--- src/rtl/period_meter_pkg.sv ---
// Shared types and constants for the period meter and its edge-detect front end.
// Latency: n/a (declarations only).
// Backpressure: n/a.
package period_meter_pkg;

  localparam int CNT_W_DEF       = 16;
  localparam int SYNC_STAGES_DEF = 2;

  // Measurement FSM encoding: IDLE=0, ARM=1, MEAS=2.
  typedef enum logic [1:0] {
    ST_IDLE = 2'd0,
    ST_ARM  = 2'd1,
    ST_MEAS = 2'd2
  } state_t;

  // All-ones value for a counter of width w (saturation / timeout threshold).
  function automatic logic [31:0] cnt_max(input int w);
    cnt_max = (w >= 32) ? 32'hFFFF_FFFF : ((32'd1 << w) - 32'd1);
  endfunction

endpackage

--- src/rtl/sync_edge_det.sv ---
// Synchronizes an asynchronous 1-bit level and flags its rising edges.
// Latency: s_o follows SIG_i after SYNC_STAGES edges; rise_o is combinational from s_o and one history flop.
// Backpressure: none, free-running every cycle.
module sync_edge_det #(
  parameter int SYNC_STAGES = 2
) (
  input  logic CLK_i,
  input  logic RSTN_i,
  input  logic SIG_i,
  output logic s_o,
  output logic rise_o
);

  logic [SYNC_STAGES-1:0] sync_q;
  logic                   prev_q;

  // Shift the raw input through the synchronizer chain and keep one cycle of history.
  always_ff @(posedge CLK_i or negedge RSTN_i) begin
    if (!RSTN_i) begin
      sync_q <= '0;
      prev_q <= 1'b0;
    end else begin
      sync_q <= {sync_q[SYNC_STAGES-2:0], SIG_i};
      prev_q <= sync_q[SYNC_STAGES-1];
    end
  end

  assign s_o    = sync_q[SYNC_STAGES-1];
  assign rise_o = s_o & ~prev_q;

endmodule

--- src/rtl/period_meter.sv ---
// Measures rising-edge-to-rising-edge period (and high time when PERIOD_METER_DUTY_EN is defined) of a slow async signal.
// Latency: VALID_o rises SYNC_STAGES+1 cycles after the edge is first sampled; TIMEOUT_o when the counter saturates.
// Backpressure: none; VALID_o/TIMEOUT_o are one-cycle strobes, results hold until the next measurement.
module period_meter
  import period_meter_pkg::*;
#(
  parameter int CNT_W       = CNT_W_DEF,
  parameter int SYNC_STAGES = SYNC_STAGES_DEF
) (
  input  logic             CLK_i,
  input  logic             RSTN_i,
  input  logic             SIG_i,
  input  logic             EN_i,
  output logic [CNT_W-1:0] PERIOD_o,
  output logic [CNT_W-1:0] HIGH_o,
  output logic             VALID_o,
  output logic             TIMEOUT_o
);

  localparam logic [CNT_W-1:0] CNT_MAX = CNT_W'(cnt_max(CNT_W));

  logic             sig_s;
  logic             sig_rise;
  state_t           state_q, state_d;
  logic [CNT_W-1:0] cnt_q, cnt_d;
  logic [CNT_W-1:0] period_d;
  logic             valid_d;
  logic             timeout_d;
`ifdef PERIOD_METER_DUTY_EN
  logic [CNT_W-1:0] hcnt_q, hcnt_d;
  logic [CNT_W-1:0] high_d;
`else
  logic             unused_sig_s;
  assign unused_sig_s = sig_s;
`endif

  sync_edge_det #(.SYNC_STAGES(SYNC_STAGES)) u_sync (
    .CLK_i  (CLK_i),
    .RSTN_i (RSTN_i),
    .SIG_i  (SIG_i),
    .s_o    (sig_s),
    .rise_o (sig_rise)
  );

  // FSM state register.
  always_ff @(posedge CLK_i or negedge RSTN_i) begin
    if (!RSTN_i) state_q <= ST_IDLE;
    else         state_q <= state_d;
  end

  // Next state, counter updates and strobes; a rise on the saturating cycle still reports a period.
  always_comb begin
    state_d   = state_q;
    cnt_d     = cnt_q;
    period_d  = PERIOD_o;
    valid_d   = 1'b0;
    timeout_d = 1'b0;
`ifdef PERIOD_METER_DUTY_EN
    hcnt_d    = hcnt_q;
    high_d    = HIGH_o;
`endif
    if (!EN_i) begin
      state_d = ST_IDLE;
      cnt_d   = '0;
`ifdef PERIOD_METER_DUTY_EN
      hcnt_d  = '0;
`endif
    end else begin
      case (state_q)
        ST_IDLE: begin
          state_d = ST_ARM;
        end
        ST_ARM: begin
          // First edge only opens the window; the partial cycle before it is never reported.
          if (sig_rise) begin
            state_d = ST_MEAS;
            cnt_d   = CNT_W'(1);
`ifdef PERIOD_METER_DUTY_EN
            hcnt_d  = CNT_W'(1);
`endif
          end
        end
        ST_MEAS: begin
          if (sig_rise) begin
            period_d = cnt_q;
            valid_d  = 1'b1;
            cnt_d    = CNT_W'(1);
`ifdef PERIOD_METER_DUTY_EN
            high_d   = hcnt_q;
            hcnt_d   = CNT_W'(1);
`endif
          end else if (cnt_q == CNT_MAX) begin
            timeout_d = 1'b1;
            state_d   = ST_ARM;
            cnt_d     = '0;
`ifdef PERIOD_METER_DUTY_EN
            hcnt_d    = '0;
`endif
          end else begin
            cnt_d = cnt_q + CNT_W'(1);
`ifdef PERIOD_METER_DUTY_EN
            if (sig_s && (hcnt_q != CNT_MAX)) hcnt_d = hcnt_q + CNT_W'(1);
`endif
          end
        end
        default: begin
          state_d = ST_IDLE;
          cnt_d   = '0;
`ifdef PERIOD_METER_DUTY_EN
          hcnt_d  = '0;
`endif
        end
      endcase
    end
  end

  // Counters and registered result/strobe outputs.
  always_ff @(posedge CLK_i or negedge RSTN_i) begin
    if (!RSTN_i) begin
      cnt_q     <= '0;
      PERIOD_o  <= '0;
      VALID_o   <= 1'b0;
      TIMEOUT_o <= 1'b0;
`ifdef PERIOD_METER_DUTY_EN
      hcnt_q    <= '0;
      HIGH_o    <= '0;
`endif
    end else begin
      cnt_q     <= cnt_d;
      PERIOD_o  <= period_d;
      VALID_o   <= valid_d;
      TIMEOUT_o <= timeout_d;
`ifdef PERIOD_METER_DUTY_EN
      hcnt_q    <= hcnt_d;
      HIGH_o    <= high_d;
`endif
    end
  end

`ifndef PERIOD_METER_DUTY_EN
  assign HIGH_o = '0;
`endif

endmodule

--- config.mk ---
export PLATFORM = asap7
export DESIGN_NAME = period_meter
export DESIGN_NICKNAME = d
export VERILOG_FILES = /design/src/rtl/period_meter_pkg.sv /design/src/rtl/sync_edge_det.sv /design/src/rtl/period_meter.sv
export SDC_FILE = /design/constraint.sdc
export NUM_CORES = 1
export LEC_CHECK = 0
export ABC_AREA = 1
export ABC_CLOCK_PERIOD_IN_PS = 195
export BUFFER_PORTS_ARGS = -buffer_cell BUFx2_ASAP7_75t_R
export CAP_MARGIN = 15
export CORE_MARGIN = 1
export CORE_UTILIZATION = 51
export CORNER = BC
export DETAILED_ROUTE_END_ITERATION = 7
export PLACE_DENSITY = 0.79
export SLEW_MARGIN = 40
export SYNTH_ARGS = -nofsm -noshare
export SYNTH_HDL_FRONTEND = slang
export SYNTH_HIERARCHICAL = 1
export SYNTH_MINIMUM_KEEP_SIZE = 0
export SYNTH_SLANG_ARGS = --single-unit
export TNS_END_PERCENT = 30
--- constraint.sdc ---
# times in ps, capacitances in fF
create_clock -name CLK_i -period 195 [get_ports CLK_i]
set_clock_uncertainty 15 [all_clocks]
set_input_delay 9.75 -clock CLK_i [delete_from_list [all_inputs] [get_ports CLK_i]]
set_output_delay 9.75 -clock CLK_i [all_outputs]
set_load 2 [all_outputs]
==> run_summary.xml, run 1 <==
<?xml version="1.0" encoding="UTF-8"?>
<metrics>
  <group name="floorplanning">
    <metric name="core_area" unit="sq um">58.8</metric>
    <metric name="die_y" unit="um">9.82</metric>
    <metric name="floorplan.initialDensity" unit="%">53.1</metric>
    <metric name="boundaryPins" unit="">38</metric>
    <metric name="die_w" unit="um">9.82</metric>
    <metric name="fp-row-count" unit="">28</metric>
    <metric name="fp.dieArea" unit="sq um">96.4</metric>
  </group>
  <group name="clocking">
    <metric name="clk-insertion-delay-late" unit="ps">40</metric>
    <metric name="cts_made_buffers" unit="">5</metric>
    <metric name="cts-root-buf" unit="">BUFx2_ASAP7_75t_R</metric>
    <metric name="cts_tree" unit="">done</metric>
    <metric name="clkSlewWorstSetupHoldPaths" unit="ps">29</metric>
    <metric name="cts.sinks" unit="">39</metric>
    <metric name="cts_max_path_buffers" unit="">2</metric>
    <metric name="cts-htree-levels" unit="">2</metric>
  </group>
  <group name="route">
    <metric name="drtPass1Iterations" unit="">3</metric>
    <metric name="vias_per_cell" unit="">5.25</metric>
    <metric name="drtIter0Drc" unit="">37</metric>
    <metric name="wl_final" unit="um">515</metric>
    <metric name="wl_m2" unit="um">188</metric>
    <metric name="antenna_violating_nets_left" unit="">0</metric>
    <metric name="vias" unit="">2025</metric>
    <metric name="m4WireLength" unit="um">39</metric>
    <metric name="route.m3.wl" unit="um">271</metric>
    <metric name="wire_per_inst" unit="um">1.33</metric>
    <metric name="drcViolationCount" unit="">0</metric>
  </group>
  <group name="setup_path">
    <metric name="timing.reg2reg.worst_path_depth" unit="">6</metric>
    <metric name="critical-path-top-cell-by-count" unit="">NOR2x1_ASAP7_75t_R</metric>
    <metric name="cpLargestDelayFamily" unit="">simple AND/OR/NAND/NOR gates</metric>
    <metric name="arrival" unit="ps">204</metric>
    <metric name="max_stage_delay" unit="ps">51</metric>
    <metric name="regToRegEndpoint" unit="">cnt_q[2]</metric>
    <metric name="slowest_stage" unit="">DFFASRHQNx1_ASAP7_75t_R</metric>
    <metric name="critical_path.cell_chain" unit="">NOR2x1 &gt; AND2x2 &gt; AND2x4 &gt; AOI21x1 &gt; NOR2x2 &gt; NOR2x1</metric>
    <metric name="path_buf_inv" unit="">0</metric>
    <metric name="crit_type" unit="">flop to flop</metric>
    <metric name="critical_path_peak_fanout" unit="">5</metric>
    <metric name="critical_path.reg2reg.startpoint" unit="">cnt_q[13]</metric>
    <metric name="reg2reg_slack" unit="ps">0.6</metric>
    <metric name="crit_path_start_kind" unit="">flop</metric>
    <metric name="critPathCaptureType" unit="">flop</metric>
    <metric name="timing.critical_path.depth" unit="">6</metric>
    <metric name="worst_ep_required_time" unit="ps">205</metric>
  </group>
  <group name="logic_synthesis">
    <metric name="netlist.top_cell.by_area" unit="">DFFASRHQNx1_ASAP7_75t_R</metric>
    <metric name="syn-cell-area" unit="sq um">31.2</metric>
    <metric name="ys_warn_count" unit="">33</metric>
    <metric name="main_combinational_cell_family_by_area_after_synthesis" unit="">simple AND/OR/NAND/NOR gates</metric>
    <metric name="yosys.area_share.simple" unit="%">24.5</metric>
    <metric name="yosys.area_share.adder" unit="%">0</metric>
    <metric name="yosysTopAreaCellShare" unit="%">47.4</metric>
    <metric name="ys_ff_latch" unit="">39</metric>
    <metric name="synth.yosys.seq_area_share" unit="%">47.4</metric>
    <metric name="synthArstFlopShare" unit="%">100</metric>
    <metric name="post_synth_main_area_contributors" unit="">DFFASRHQNx1_ASAP7_75t_R, NOR2x1_ASAP7_75t_R, INVx1_ASAP7_75t_R</metric>
    <metric name="synthesized_netlist_cell_count" unit="">227</metric>
    <metric name="ys_dominant_reg_cell" unit="">DFFASRHQNx1_ASAP7_75t_R</metric>
    <metric name="synth_compound_area_share" unit="%">11.1</metric>
    <metric name="synthDistinctLibCells" unit="">24</metric>
    <metric name="syn-mean-instance-area" unit="sq um">0.137</metric>
    <metric name="synth-xor-area-share" unit="%">5.14</metric>
  </group>
  <group name="placed_design">
    <metric name="port-buffer-count" unit="">21</metric>
    <metric name="detailedPlace.worstSlack" unit="ps">3.26</metric>
    <metric name="routabilityCongestion" unit="">0.513</metric>
    <metric name="dp_hpwl" unit="um">366</metric>
  </group>
  <group name="cells_and_area">
    <metric name="highest_count_cells_in_the_layout_ignoring_fill_and_taps" unit="">DFFASRHQNx1_ASAP7_75t_R, TIEHIx1_ASAP7_75t_R, INVx1_ASAP7_75t_R, NOR2x1_ASAP7_75t_R, BUFx2_ASAP7_75t_R</metric>
    <metric name="drive_gt1_share" unit="%">32.7</metric>
    <metric name="insertedDiodeCount" unit="">0</metric>
    <metric name="post_layout_net_count" unit="">333</metric>
    <metric name="fillerInstances" unit="">343</metric>
    <metric name="syn_to_final_growth" unit="%">28.0</metric>
    <metric name="finalCoreUtilization" unit="%">67.9</metric>
  </group>
  <group name="worst_hold_path">
    <metric name="holdPathStages" unit="">6</metric>
    <metric name="holdPathEnd" unit="">state_q[0]</metric>
    <metric name="worst_hold_path_type" unit="">input pin to flop</metric>
    <metric name="holdCritStartpoint" unit="">EN_i</metric>
  </group>
  <group name="sta">
    <metric name="timing_max_transition_violations_final" unit="">0</metric>
    <metric name="finalCritPeriodShare" unit="%">99.7</metric>
    <metric name="whs" unit="ps">4.13</metric>
    <metric name="grt_setup_unrepaired" unit="">true</metric>
    <metric name="setup_slack" unit="ps">0.601</metric>
    <metric name="fmaxAchievable" unit="MHz">5140</metric>
    <metric name="post-route-min-period" unit="ps">194</metric>
    <metric name="max_slew.worst_pin.slew" unit="ps">131</metric>
    <metric name="finalSetupViolations" unit="">0</metric>
    <metric name="max_slew_margin" unit="%">59.2</metric>
    <metric name="hold_violations" unit="">0</metric>
  </group>
  <group name="global_route">
    <metric name="global_route_wire_length_before_repair" unit="um">801</metric>
    <metric name="grt_pass1_vias" unit="">1888</metric>
    <metric name="gr-usage-all-layers" unit="%">6.35</metric>
    <metric name="grt_max_degree" unit="">40</metric>
    <metric name="globalRouteOverflowTotal" unit="">0</metric>
  </group>
  <group name="power">
    <metric name="pwr-share-clk" unit="%">20.8</metric>
    <metric name="fin_total_pwr" unit="mW">0.945</metric>
    <metric name="power_frac_seq" unit="%">39.4</metric>
    <metric name="ir_worst_vdd" unit="V">0.00431</metric>
    <metric name="cellLeakagePower" unit="nW">20.1</metric>
    <metric name="net-switching-power" unit="mW">0.350</metric>
    <metric name="intPower" unit="mW">0.595</metric>
    <metric name="netSwitchingFraction" unit="%">37.1</metric>
    <metric name="power_density" unit="nW/um^2">23700</metric>
    <metric name="comb_power_share" unit="%">39.9</metric>
  </group>
  <group name="job">
    <metric name="maxCapViolCount" unit="">0</metric>
  </group>
  <group name="status">
    <metric name="outcome" unit="">completed</metric>
  </group>
</metrics>
-- kinds of logic after synthesis --
family | Yosys count
xor gates and xnor gates | 10
DFF | 39
and+or+nand+nor | 78
buffers and inverters | 64
AOI/OAI and AO/OA | 33
other | 3
-- worst register-to-register path: stages, from the launching register on --
cell and delay [ps]:
DFFASRHQNx1_ASAP7_75t_R 51, NOR2x1_ASAP7_75t_R 17, AND2x2_ASAP7_75t_R 21, AND2x4_ASAP7_75t_R 15, AOI21x1_ASAP7_75t_R 23, NOR2x2_ASAP7_75t_R 24, NOR2x1_ASAP7_75t_R 13
-- per-layer routing --
metal,GRT usage [%],share of wire (%)
M2,13.6,37
M3,13.1,53
M4,1.71,7.6
M5,2.47,2.9
M6,0,0
M7,0,0
-- final cells by class --
type	count	area [sq um]	area share, %
Sequential cell	39	14.8	37.0
Tap cell	56	1.63	4.09
Clock buffer	7	0.773	1.94
Tie cell	55	2.41	6.02
Timing Repair Buffer	62	5.09	12.7
Inverter	44	2.01	5.04
Multi-Input combinational cell	122	13.2	33.0
Clock inverter	1	0.0729	0.183
-- how the worst max path moves through the flow --
stage,start,end
final,cnt_q[13],cnt_q[2]
after global routing,u_sync/sync_q[1],cnt_q[10]
after CTS,u_sync/sync_q[1],cnt_q[10]
after detailed placement,u_sync/sync_q[1],cnt_q[10]
after global placement,u_sync/sync_q[1],cnt_q[10]
after floorplan,u_sync/sync_q[1],cnt_q[10]
-- through the flow --
stage	TNS [ps]	cells	instance area, sq um
after floorplan	0	279	33.5
after global placement	0	356	36.9
after detailed placement	0	356	36.9
after CTS	-0.871	374	38.4
after global routing	-9.97	386	39.9
final	0	386	39.9
-- power by group through the flow --
stage / logic [mW] / registers [mW] / clock network [mW]
floorplan: 0.262 / 0.376 / 0
global placement: 0.350 / 0.380 / 0
detailed placement: 0.352 / 0.381 / 0
CTS: 0.357 / 0.373 / 0.198
global route: 0.400 / 0.377 / 0.206
finish: 0.377 / 0.372 / 0.196
-- state kept, by name, indices dropped and copies added (netlist names) --
signal / flops
u_sync/sync_q: 2
cnt_q: 16
u_sync/prev_q: 1
state_q: 2
PERIOD_o: 16
TIMEOUT_o: 1
VALID_o: 1
-- synthesized netlist by cell type (4+ instances only) --
cell type                instances
AND2x2_ASAP7_75t_R               7
AND3x1_ASAP7_75t_R               4
AO21x1_ASAP7_75t_R              16
AOI21x1_ASAP7_75t_R              5
BUFx2_ASAP7_75t_R               17
DFFASRHQNx1_ASAP7_75t_R         39
INVx1_ASAP7_75t_R               40
INVx2_ASAP7_75t_R                4
NAND2x1_ASAP7_75t_R             15
NAND2x2_ASAP7_75t_R              4
NOR2x1_ASAP7_75t_R              39
NOR2x2_ASAP7_75t_R               4
OAI21x1_ASAP7_75t_R              6
XOR2x2_ASAP7_75t_R               9
-- repair_timing --
item	4_1_cts	5_1_grt
hold buffers	10	0
hold endpoints to repair	46	0
endpoints found under the setup margin	1	11
pin swaps	0	16
setup buffers	0	11
gates resized for setup	0	9
gates cloned	0	1
No activity file was read; power rests on OpenSTA's default activity.
==> run 2: changes to the inputs <==
--- a/config.mk
+++ b/config.mk
@@ -8,3 +8,3 @@
 export ABC_AREA = 1
-export ABC_CLOCK_PERIOD_IN_PS = 195
+export ABC_CLOCK_PERIOD_IN_PS = 240
 export BUFFER_PORTS_ARGS = -buffer_cell BUFx2_ASAP7_75t_R
@@ -12,6 +12,7 @@
 export CORE_MARGIN = 1
-export CORE_UTILIZATION = 51
+export CORE_UTILIZATION = 61
 export CORNER = BC
+export CTS_CLUSTER_DIAMETER = 50
 export DETAILED_ROUTE_END_ITERATION = 7
-export PLACE_DENSITY = 0.79
+export PLACE_DENSITY = 0.88
 export SLEW_MARGIN = 40
==> constraint.sdc (replaced) <==
# times in ps, capacitances in fF
create_clock -name CLK_i -period 240 [get_ports CLK_i]
set_clock_uncertainty 15 [all_clocks]
set_input_delay 24 -clock CLK_i [delete_from_list [all_inputs] [get_ports CLK_i]]
set_output_delay 24 -clock CLK_i [all_outputs]
set_load 2 [all_outputs]
==> run_summary.xml, run 2 (synthesis gave the netlist of run 1 again) <==
<?xml version="1.0" encoding="UTF-8"?>
<metrics>
  <group name="status">
    <metric name="outcome" unit="">completed</metric>
  </group>
  <group name="route">
    <metric name="vias_per_cell" unit="">5.32</metric>
    <metric name="drtPass1Iterations" unit="">4</metric>
    <metric name="drtIter0Drc" unit="">15</metric>
    <metric name="wl_final" unit="um">455</metric>
    <metric name="vias" unit="">1831</metric>
    <metric name="drcViolationCount" unit="">0</metric>
    <metric name="antenna_violating_nets_left" unit="">0</metric>
    <metric name="m4WireLength" unit="um">30</metric>
    <metric name="route.m3.wl" unit="um">231</metric>
    <metric name="wl_m2" unit="um">175</metric>
    <metric name="wire_per_inst" unit="um">1.32</metric>
  </group>
  <group name="sta">
    <metric name="timing_max_transition_violations_final" unit="">0</metric>
    <metric name="fmaxAchievable" unit="MHz">4640</metric>
    <metric name="whs" unit="ps">0.507</metric>
    <metric name="finalSetupViolations" unit="">0</metric>
    <metric name="finalCritPeriodShare" unit="%">89.9</metric>
    <metric name="max_slew_margin" unit="%">61.0</metric>
    <metric name="timing.setup.tns" unit="ps">0</metric>
    <metric name="post-route-min-period" unit="ps">216</metric>
    <metric name="setup_slack" unit="ps">24.3</metric>
    <metric name="hold_violations" unit="">0</metric>
    <metric name="grt_setup_unrepaired" unit="">false</metric>
    <metric name="max_slew.worst_pin.slew" unit="ps">125</metric>
  </group>
  <group name="global_route">
    <metric name="grt_max_degree" unit="">40</metric>
    <metric name="grt_pass1_vias" unit="">1788</metric>
    <metric name="globalRouteOverflowTotal" unit="">0</metric>
    <metric name="gr-usage-all-layers" unit="%">7.13</metric>
    <metric name="global_route_wire_length_before_repair" unit="um">777</metric>
  </group>
  <group name="clocking">
    <metric name="cts_max_path_buffers" unit="">2</metric>
    <metric name="cts-htree-levels" unit="">2</metric>
    <metric name="cts_tree" unit="">done</metric>
    <metric name="clk-insertion-delay-late" unit="ps">38</metric>
    <metric name="cts-root-buf" unit="">BUFx2_ASAP7_75t_R</metric>
    <metric name="clkSlewWorstSetupHoldPaths" unit="ps">24</metric>
    <metric name="cts.sinks" unit="">39</metric>
    <metric name="cts_made_buffers" unit="">5</metric>
  </group>
  <group name="worst_hold_path">
    <metric name="worst_hold_path_type" unit="">input pin to asynchronous set/reset pin</metric>
  </group>
  <group name="floorplanning">
    <metric name="die_y" unit="um">9.15</metric>
    <metric name="core_area" unit="sq um">49.7</metric>
    <metric name="die_w" unit="um">9.15</metric>
    <metric name="boundaryPins" unit="">38</metric>
    <metric name="floorplan.initialDensity" unit="%">62.8</metric>
    <metric name="fp.dieArea" unit="sq um">83.7</metric>
    <metric name="fp-row-count" unit="">26</metric>
  </group>
  <group name="cells_and_area">
    <metric name="insertedDiodeCount" unit="">0</metric>
    <metric name="fillerInstances" unit="">269</metric>
    <metric name="syn_to_final_growth" unit="%">15.1</metric>
    <metric name="registers_with_the_most_flip_flops" unit="">PERIOD_o (16), cnt_q (16)</metric>
    <metric name="drive_gt1_share" unit="%">22.3</metric>
    <metric name="post_layout_net_count" unit="">297</metric>
    <metric name="multi_input_comb_area" unit="sq um">12.7</metric>
    <metric name="highest_count_cells_in_the_layout_ignoring_fill_and_taps" unit="">INVx1_ASAP7_75t_R, DFFASRHQNx1_ASAP7_75t_R, TIEHIx1_ASAP7_75t_R, NOR2x1_ASAP7_75t_R, BUFx2_ASAP7_75t_R</metric>
    <metric name="layout.cells.most_common" unit="">INVx1_ASAP7_75t_R</metric>
    <metric name="area.sequential" unit="sq um">14.8</metric>
  </group>
  <group name="setup_path">
    <metric name="cpLargestDelayFamily" unit="">simple AND/OR/NAND/NOR gates</metric>
    <metric name="slowest_stage" unit="">DFFASRHQNx1_ASAP7_75t_R</metric>
    <metric name="path_buf_inv" unit="">0</metric>
    <metric name="critical-path-top-cell-by-count" unit="">NOR2x2_ASAP7_75t_R</metric>
    <metric name="reg2reg_slack" unit="ps">24</metric>
    <metric name="max_stage_delay" unit="ps">65</metric>
    <metric name="crit_path_start_kind" unit="">flop</metric>
    <metric name="arrival" unit="ps">225</metric>
    <metric name="critical_path_peak_fanout" unit="">9</metric>
    <metric name="worst_ep_required_time" unit="ps">249</metric>
    <metric name="crit_type" unit="">flop to flop</metric>
    <metric name="critPathCaptureType" unit="">flop</metric>
    <metric name="critical_path.cell_chain" unit="">NOR2x2 &gt; NAND2x2 &gt; NOR3x1 &gt; AOI21x1 &gt; NOR2x2 &gt; NOR2x1</metric>
  </group>
  <group name="power">
    <metric name="ir_worst_vdd" unit="V">0.00390</metric>
    <metric name="power_density" unit="nW/um^2">19100</metric>
    <metric name="cellLeakagePower" unit="nW">15.1</metric>
  </group>
  <group name="placed_design">
    <metric name="detailedPlace.worstSlack" unit="ps">29.5</metric>
    <metric name="dp_hpwl" unit="um">359</metric>
    <metric name="port-buffer-count" unit="">21</metric>
    <metric name="routabilityCongestion" unit="">0.528</metric>
  </group>
  <group name="job">
    <metric name="maxCapViolCount" unit="">0</metric>
  </group>
</metrics>
-- run 2: cell count changes in the layout (fill, tap and decap cells not counted), sizes merged --
cell	before	now
INV	45	44
BUF	69	33
NOR2	44	43
-- run 2: final timing paths --
| check | from | end | depth (start not counted) |
|---|---|---|---|
| max | cnt_q[6] | cnt_q[2] | 6 |
| min | RSTN_i | VALID_o | 2 |
| max reg2reg | cnt_q[6] | cnt_q[2] | 6 |
| min reg2reg | u_sync/sync_q[0] | u_sync/sync_q[1] | 1 |
| max in group asynchronous | RSTN_i | cnt_q[14] | 2 |
| min in group CLK_i | SIG_i | u_sync/sync_q[0] | 4 |
-- run 2: metrics by stage --
| step | power [mW] | util (%) | instances | instance area (sq um) |
|---|---|---|---|---|
| after global routing | 0.711 | 72.3 | 344 | 35.9 |
| final | 0.685 | 72.3 | 344 | 35.9 |
| after global placement | 0.581 | 70.7 | 333 | 35.1 |
| after floorplan | 0.518 | - | 279 | 33.5 |
| after detailed placement | 0.586 | 70.7 | 333 | 35.1 |
| after CTS | 0.688 | 72.3 | 344 | 35.9 |
-- run 2: what timing repair did --
item / in CTS / in global routing
gates resized for setup: 0 / 0
setup buffers: 0 / 0
endpoints found under the hold margin: 41 / 0
endpoints found under the setup margin: 0 / 0
hold buffers: 5 / 0
-- run 2: layout make-up --
cell class,instances,area share (%)
repair buffers,27,5.69
clock buffers,6,1.22
multi-input cells,121,35.5
flip-flops and latches,39,41.2
tie cells,55,6.70
inverters,44,5.52
well taps,52,4.22
-- run 2: metal layers --
metal | GRT usage [%] | share of wire (%) | vias up
M1 | - | - | 735
M2 | 15.6 | 38 | 974
M3 | 14.2 | 51 | 103
M7 | 0 | 0 | -
M5 | 3.00 | 3.7 | 0
M4 | 2.11 | 6.6 | 19
M6 | 0 | 0 | 0
-- run 2: power breakdown --
part,leakage [nW],switching [mW],internal (mW)
registers,4.19,0.0393,0.263
clock network,0.261,0.0717,0.0336
logic,10.7,0.154,0.123
total,15.1,0.265,0.420
